## config.mk

```make
export PLATFORM = asap7
export DESIGN_NAME = execute_alu
export DESIGN_NICKNAME = d
export VERILOG_FILES = /design/src/rtl/execute_alu.sv
export SDC_FILE = /design/constraint.sdc
export NUM_CORES = 1
export LEC_CHECK = 0
export ABC_AREA = 1
export BUFFER_PORTS_ARGS = -buffer_cell BUFx4_ASAP7_75t_R
export CAP_MARGIN = 20
export CORE_MARGIN = 1.2
export CORE_UTILIZATION = 55
export CORNER = WC
export CTS_BUF_LIST = BUFx2_ASAP7_75t_R
export DETAILED_ROUTE_END_ITERATION = 12
export HOLD_SLACK_MARGIN = 15.0
export PLACE_DENSITY_LB_ADDON = 0.08
export SLEW_MARGIN = 40
export SYNTH_ARGS = -nofsm -noshare
export SYNTH_HDL_FRONTEND = slang
export SYNTH_SLANG_ARGS = --single-unit
```

## constraint.sdc

```tcl
# times in ps, capacitances in fF
create_clock -name clk -period 2160 [get_ports clk]
set_clock_uncertainty 10 [all_clocks]
set_input_delay 0 -clock clk [delete_from_list [all_inputs] [get_ports clk]]
set_output_delay 0 -clock clk [all_outputs]
set_load 2 [all_outputs]
```

## src/rtl/execute_alu.sv

```systemverilog
// Registered ARM execute stage: condition check, ALU, address and
// branch-target arithmetic, NZCV flag register.
module execute_alu (
  input  logic        clk,
  input  logic        reset,
  input  logic        in_valid,
  input  logic        stall,
  input  logic        flush,
  input  logic [4:0]  opcode,
  input  logic [3:0]  cond,
  input  logic        set_flags,
  input  logic        up_down,
  input  logic [31:0] rnData,
  input  logic [31:0] shiftedData,
  input  logic [31:0] pcData,
  input  logic [3:0]  rdIn,
  output logic        out_valid,
  output logic [31:0] result,
  output logic [3:0]  rdOut,
  output logic        writeReg,
  output logic        memAccess,
  output logic        branchTaken,
  output logic [3:0]  flags
);

  localparam logic [3:0] OP_AND = 4'h0;
  localparam logic [3:0] OP_EOR = 4'h1;
  localparam logic [3:0] OP_SUB = 4'h2;
  localparam logic [3:0] OP_RSB = 4'h3;
  localparam logic [3:0] OP_ADD = 4'h4;
  localparam logic [3:0] OP_ADC = 4'h5;
  localparam logic [3:0] OP_SBC = 4'h6;
  localparam logic [3:0] OP_RSC = 4'h7;
  localparam logic [3:0] OP_TST = 4'h8;
  localparam logic [3:0] OP_TEQ = 4'h9;
  localparam logic [3:0] OP_CMP = 4'hA;
  localparam logic [3:0] OP_CMN = 4'hB;
  localparam logic [3:0] OP_ORR = 4'hC;
  localparam logic [3:0] OP_MOV = 4'hD;
  localparam logic [3:0] OP_BIC = 4'hE;
  localparam logic [3:0] OP_MVN = 4'hF;

  logic        valid_q, valid_d;
  logic [31:0] res_q, res_d;
  logic [3:0]  rd_q, rd_d;
  logic        wr_q, wr_d;
  logic        mem_q, mem_d;
  logic        br_q, br_d;
  logic [3:0]  flags_q, flags_d;

  logic        fn, fz, fc, fv;
  logic        pass;
  logic [3:0]  op;
  logic        is_arith;
  logic        is_test;
  logic [31:0] a_op, b_op;
  logic        cin;
  logic [32:0] sum;
  logic [31:0] alu;
  logic        ovf;

  assign fn = flags_q[3];
  assign fz = flags_q[2];
  assign fc = flags_q[1];
  assign fv = flags_q[0];
  assign op = opcode[3:0];

  always_comb begin
    unique case (cond)
      4'h0: pass = fz;
      4'h1: pass = !fz;
      4'h2: pass = fc;
      4'h3: pass = !fc;
      4'h4: pass = fn;
      4'h5: pass = !fn;
      4'h6: pass = fv;
      4'h7: pass = !fv;
      4'h8: pass = fc && !fz;
      4'h9: pass = !fc || fz;
      4'hA: pass = fn == fv;
      4'hB: pass = fn != fv;
      4'hC: pass = !fz && (fn == fv);
      4'hD: pass = fz || (fn != fv);
      4'hE: pass = 1'b1;
      4'hF: pass = 1'b0;
    endcase
  end

  // Subtractions are sums with the subtrahend inverted, so C = NOT borrow.
  always_comb begin
    a_op     = rnData;
    b_op     = shiftedData;
    cin      = 1'b0;
    is_arith = 1'b1;
    if (opcode[4]) begin
      if (opcode[0]) a_op = pcData;
      else if (!up_down) begin
        b_op = ~shiftedData;
        cin  = 1'b1;
      end
    end else begin
      unique case (op)
        OP_SUB, OP_CMP: begin
          b_op = ~shiftedData;
          cin  = 1'b1;
        end
        OP_RSB: begin
          a_op = shiftedData;
          b_op = ~rnData;
          cin  = 1'b1;
        end
        OP_ADD, OP_CMN: cin = 1'b0;
        OP_ADC: cin = fc;
        OP_SBC: begin
          b_op = ~shiftedData;
          cin  = fc;
        end
        OP_RSC: begin
          a_op = shiftedData;
          b_op = ~rnData;
          cin  = fc;
        end
        default: is_arith = 1'b0;
      endcase
    end
  end

  assign sum     = {1'b0, a_op} + {1'b0, b_op} + {32'd0, cin};
  assign ovf     = (a_op[31] == b_op[31]) && (sum[31] != a_op[31]);
  assign is_test = (op[3:2] == 2'b10);

  always_comb begin
    unique case (op)
      OP_AND, OP_TST: alu = rnData & shiftedData;
      OP_EOR, OP_TEQ: alu = rnData ^ shiftedData;
      OP_ORR:         alu = rnData | shiftedData;
      OP_MOV:         alu = shiftedData;
      OP_BIC:         alu = rnData & ~shiftedData;
      OP_MVN:         alu = ~shiftedData;
      default:        alu = sum[31:0];
    endcase
  end

  always_comb begin
    valid_d = valid_q;
    res_d   = res_q;
    rd_d    = rd_q;
    wr_d    = wr_q;
    mem_d   = mem_q;
    br_d    = br_q;
    flags_d = flags_q;
    if (flush) begin
      valid_d = 1'b0;
      wr_d    = 1'b0;
      mem_d   = 1'b0;
      br_d    = 1'b0;
    end else if (stall) begin
      valid_d = valid_q;
    end else if (!in_valid) begin
      valid_d = 1'b0;
    end else begin
      valid_d = 1'b1;
      rd_d    = rdIn;
      res_d   = 32'd0;
      wr_d    = 1'b0;
      mem_d   = 1'b0;
      br_d    = 1'b0;
      if (pass) begin
        if (opcode[4]) begin
          res_d = sum[31:0];
          mem_d = !opcode[0];
          br_d  = opcode[0];
        end else begin
          res_d = alu;
          wr_d  = !is_test;
          if (set_flags || is_test) begin
            flags_d[3] = alu[31];
            flags_d[2] = (alu == 32'd0);
            if (is_arith) begin
              flags_d[1] = sum[32];
              flags_d[0] = ovf;
            end
          end
        end
      end
    end
  end

  always_ff @(posedge clk) begin
    if (!reset) begin
      valid_q <= 1'b0;
      res_q   <= 32'd0;
      rd_q    <= 4'd0;
      wr_q    <= 1'b0;
      mem_q   <= 1'b0;
      br_q    <= 1'b0;
      flags_q <= 4'd0;
    end else begin
      valid_q <= valid_d;
      res_q   <= res_d;
      rd_q    <= rd_d;
      wr_q    <= wr_d;
      mem_q   <= mem_d;
      br_q    <= br_d;
      flags_q <= flags_d;
    end
  end

  assign out_valid   = valid_q;
  assign result      = res_q;
  assign rdOut       = rd_q;
  assign writeReg    = wr_q;
  assign memAccess   = mem_q;
  assign branchTaken = br_q;
  assign flags       = flags_q;

endmodule

```

# --- After elaboration in Yosys (flattened, before gate mapping) ---
# Index checks and enable logic that the tools add are counted.
# Widths: inputs -> output; s select.
classes:
  add_sub_neg: 2
  eq_ne: 35
  n_mux: 24
  bitwise_logic: 10
  reduce_logical: 27
op_table:
  columns: ["cell", "count"]
  rows:
  - ["$mux 32", 8]
  - ["$pmux 32 s6", 1]
  - ["$and 32x32->32", 2]
  - ["$eq 4x4->1 const B", 16]
  - ["$not 32->32", 2]
  - ["$pmux 32 s2", 1]
  - ["$add 32x32->33", 1]
  - ["$add 33x1->33", 1]
  - ["$eq 4x3->1 const B", 8]
  - ["$logic_not 32->1", 1]
  - ["$or 32x32->32", 1]
  - ["$xor 32x32->32", 1]
  - ["$eq 4x2->1 const B", 4]
  - ["$pmux 1 s16", 1]
  - ["$mux 1", 12]
  - ["$reduce_or 3->1", 3]
  - ["$eq 4x1->1 const B", 2]
  - ["$logic_not 4->1", 2]
  - ["$reduce_or 2->1", 4]
  - ["$reduce_or 8->1", 1]
  - ["$reduce_and 7->1", 1]
  - ["$logic_not 1->1", 6]
  - ["$reduce_and 6->1", 1]
  - ["$not 1->1", 4]
  - ["8 further kinds", 14]
totals:
  ff_bits: 44
  in_bits: 116
  output_inout_bits: 44

# --- Longest topological paths before layout ---
logic_depth:
  depth_word: 9
  ltp_mapped: 27
  mapped_depth_nobuf: 25

# --- Worst setup path before layout ---
# OpenSTA, ideal clock, no wires.
synth_timing:
  path_type: "input -> register"
  start: "in opcode[4]"
  end: "reg flags_q[2], in the netlist flags[2]"
  arrival_ps: 847.3
  required_time_ps: 2139.1
  path_slack_ps: 1291.8
  stages: 26
  n_path_buf: 3
  path_cell_list: "BUFx6f > INVx4 > BUFx2 > BUFx2 > OA21x2 > OA21x2 > AO221x1 > FAx1 > FAx1 > INVx1 > OAI22x1 > NOR2x1 > NAND2x1 > NOR2x1 > NAND3x1 > NOR3x1 > NAND2x1 > NOR2x1 > NAND2x1 > NOR2x1 > NAND3x1 > NOR2x1 > NAND2x1 > NOR3x1 > NAND3x1 > AOI21x1"
synth_via:
  elab_chain_cells: 5
synth_rtl:
  columns: ["item", "line", "rtl"]
  rows:
  - ["from (decl)", "9", "input logic [4:0] opcode,"]
  - ["$mux 32", "95", "if (opcode[4]) begin"]
  - ["$add 32x32->33", "128", "assign sum = {1'b0, a_op} + {1'b0, b_op} + {32'd0, cin};"]
  - ["$add 33x1->33", "128", null]
  - ["$pmux 32 s6", "133", "unique case (op)"]
  - ["$logic_not 32->1", "178", "flags_d[2] = (alu == 32'd0);"]
  - ["to (signal assigned)", "205", "flags_q <= flags_d;"]
  - ["to (decl)", "49", "logic [3:0] flags_q, flags_d;"]
# Parallel ways exist; a longest one is shown, timed or not.
# A chain may end at the register's enable or synchronous reset.

# --- Final worst setup path ---
layout_timing:
  start: "in opcode[1]"
  end: "reg flags_q[2], in the netlist flags[2]"
layout_via:
  elab_chain_cells: 8
layout_rtl:
  columns: ["item", "line", "rtl"]
  rows:
  - ["$eq 4x3->1, or another cell as far along", "102", "unique case (op)"]
  - ["$reduce_or 3->1 (no line) / $reduce_or 2->1 (equally long branches)", null, null]
  - ["$pmux 32 s2 / $mux 32 (equally long branches)", "102", null]
  - ["$mux 32", "95", null]
  - ["$add 32x32->33", "128", null]
  - ["$add 33x1->33", "128", null]
  - ["$pmux 32 s6 *", "133", null]
  - ["$logic_not 32->1 *", "178", null]
# Mark *: on every way between the ends. The rest lies on a longest branch, timed or not.

==> metrics.csv <==
metric,value,unit
wl_m4,607,um
rsz0062_at_grt,no,
die_x,20.3,um
yosysUniqueCellTypes,39,
cts_made_buffers,5,
tns,0,ps
power_density,713,mW/mm^2
yosysSeqAreaShare,7.28,%
overflow,0,
gp_congestion,0.618,
drv_slew,0,
yosysMostFrequentCell,INVx1,
timing.critical_path.max_delay_family,simple AND/OR/NAND/NOR gates,
crit_slowest_cell,FAx1,
cp_slowest_stage_delay,121,ps
drive_gt1_share,28.0,%
cts_root_buf,BUFx2,
outcome,"complete, no violations",
synth-main-ff-cell,DFFHQNx1,
grt_util_all_layers,13.5,%
path_max_fanout,9,
avgSynthCellArea,0.102,sq um
drtIter0Drc,164,
fin_crit_sh,41.4,%
ios,160,
ys_ff_latch,44,
ant_nets,0,
ys_top_cells_by_count,"INVx1, NOR2x1, OAI21x1, AO21x1, AOI21x1",
clock_latency,87,ps
end_kind,flip-flop,
hold_path_class,input pin to flip-flop,
max_cap_viol_count,0,
fin_nets,1978,
worstMarginPinSlew,188,ps
vias_per_cell,7.64,
rows,65,
critPathBufInv,3,
drc,0,
cts_tree,done,
critical_path.most_common_cell,NOR2x1,
cp.required,2239,ps
finalSetupViolations,0,
cp-start-kind,input pin,
wl_m3,2.15,mm
first_pass_iters,4,
relSlewSlack,41.3,%
drt-m2-wl,1.84,mm
start_util,56.4,%
routed_wl,4.68,mm
fp.coreArea,313,sq um
syn2layout_area_growth,10.3,%
grt_max_degree,50,
period_minus_slack,894,ps
die_y,20.3,um
hold_viol_final,0,
dieArea,412,sq um
p_leak,2260,nW
yosys.area.top_type_share,12.5,%
first_global_vias,13395,
yosysWarningCount,1,
path_class,input pin to flip-flop,
synth_area_leaders,"OAI21x1, NOR2x1, AOI21x1, AO21x1, NAND2x1",
utilization,62.2,%
total_power,0.139,mW
fmax,1.12,GHz
io_buffers,159,
async_flop_share,0,%
clk_pin_slew,64,ps
syn_area,176,sq um
dp_hpwl,3.93,mm
numClockSinks,44,
cts_setup_buffers,0,
vdd_ir_drop_max,0.000240,V
syn_inst,1723,
vias,15205,
cp.arrival,973,ps
htreeDepth,2,
num_antenna_cells,0,
yosysTopAreaCell,OAI21x1,
wl_per_cell,2.35,um
grt_pass1_wl,7.15,mm
cts_buffer_depth,2,
syn_nets,1841,
## layer usage
layer,vias to the layer above,global-route usage [%]
M7,-,0
M6,0,0
M5,2,1.48
M4,78,3.52
M3,983,26.2
M2,8206,34.2
M1,5936,-
## what timing repair did
action,in CTS,in global routing
gates resized for setup,0,0
hold buffers,36,1
hold endpoints to repair,44,1
## cells in the final DEF (no fill, tap or decap), drive strengths merged, types with 30 or more instances in the layout
cell / instances
INV: 272
BUF: 241
NOR2: 222
OAI21: 189
AO21: 174
NAND2: 171
AOI21: 153
OA21: 91
XOR2: 76
DFFHQN: 44
AND3: 37
NAND3: 30
## final timing paths
kind,startpoint,end,slack [ps],depth (start not counted)
min,rnData[24],result[24]$_SDFFE_PN0P_,23,6
min reg2reg,result[10]$_SDFFE_PN0P_,result[10]$_SDFFE_PN0P_,85,2
max reg2reg,flags[1]$_SDFFE_PN0P_,flags[2]$_SDFFE_PN0P_,1306,22
max,opcode[1],flags[2]$_SDFFE_PN0P_,1266,26
## sequential cells by signal, indices dropped and copies added, names as in the netlist
register,cells
out_valid,1
rdOut,4
memAccess,1
branchTaken,1
flags,4
result,32
writeReg,1
## power breakdown
group	internal, mW	switching [mW]	leakage [nW]	total (mW)
registers	0.0199	0.000307	113	0.0204
clock network	0.00254	0.00666	9.31	0.00921
logic	0.0429	0.0640	2140	0.109
total	0.0654	0.0709	2260	0.139
## cell type report
type	instances	area [sq um]
Multi-Input combinational cell	1304	141
Fill cell	1877	118
Timing Repair Buffer	236	23.9
Sequential cell	44	12.8
Inverter	269	12.1
Tap cell	130	3.79
Clock buffer	5	0.365
Clock inverter	3	0.277
## per-stage QoR
step / instances / hold WS [ps] / instance area (sq um) / setup WS, ps
2_1_floorplan: 1723 / 1.87 / 176 / 1292
3_3_place_gp: 1919 / 44.3 / 187 / 1082
3_5_place_dp: 1942 / 44.5 / 190 / 1119
4_1_cts: 1986 / 15.6 / 194 / 1221
5_1_grt: 1991 / 21.1 / 194 / 1236
6_report: 1991 / 22.6 / 194 / 1266
## tightest hold or removal path, cell delays in order
cell and delay [ps]:
BUFx4 39, INVx1 21, OAI22x1 21, AOI21x1 18, AO21x1 32, AOI21x1 14
## logic make-up (layout without fill, tap and decap cells)
group           after synthesis  count (layout)  synth area share [%]
compound gates              684             684                  42.4
simple gates                532             532                  29.6
buf+inv                     375             513                  12.6
xor+xnor                     86              86                  7.84
flops                        44              44                  7.28
fa+ha+maj                     2               2                 0.232
No activity file was read; power rests on OpenSTA's default activity.
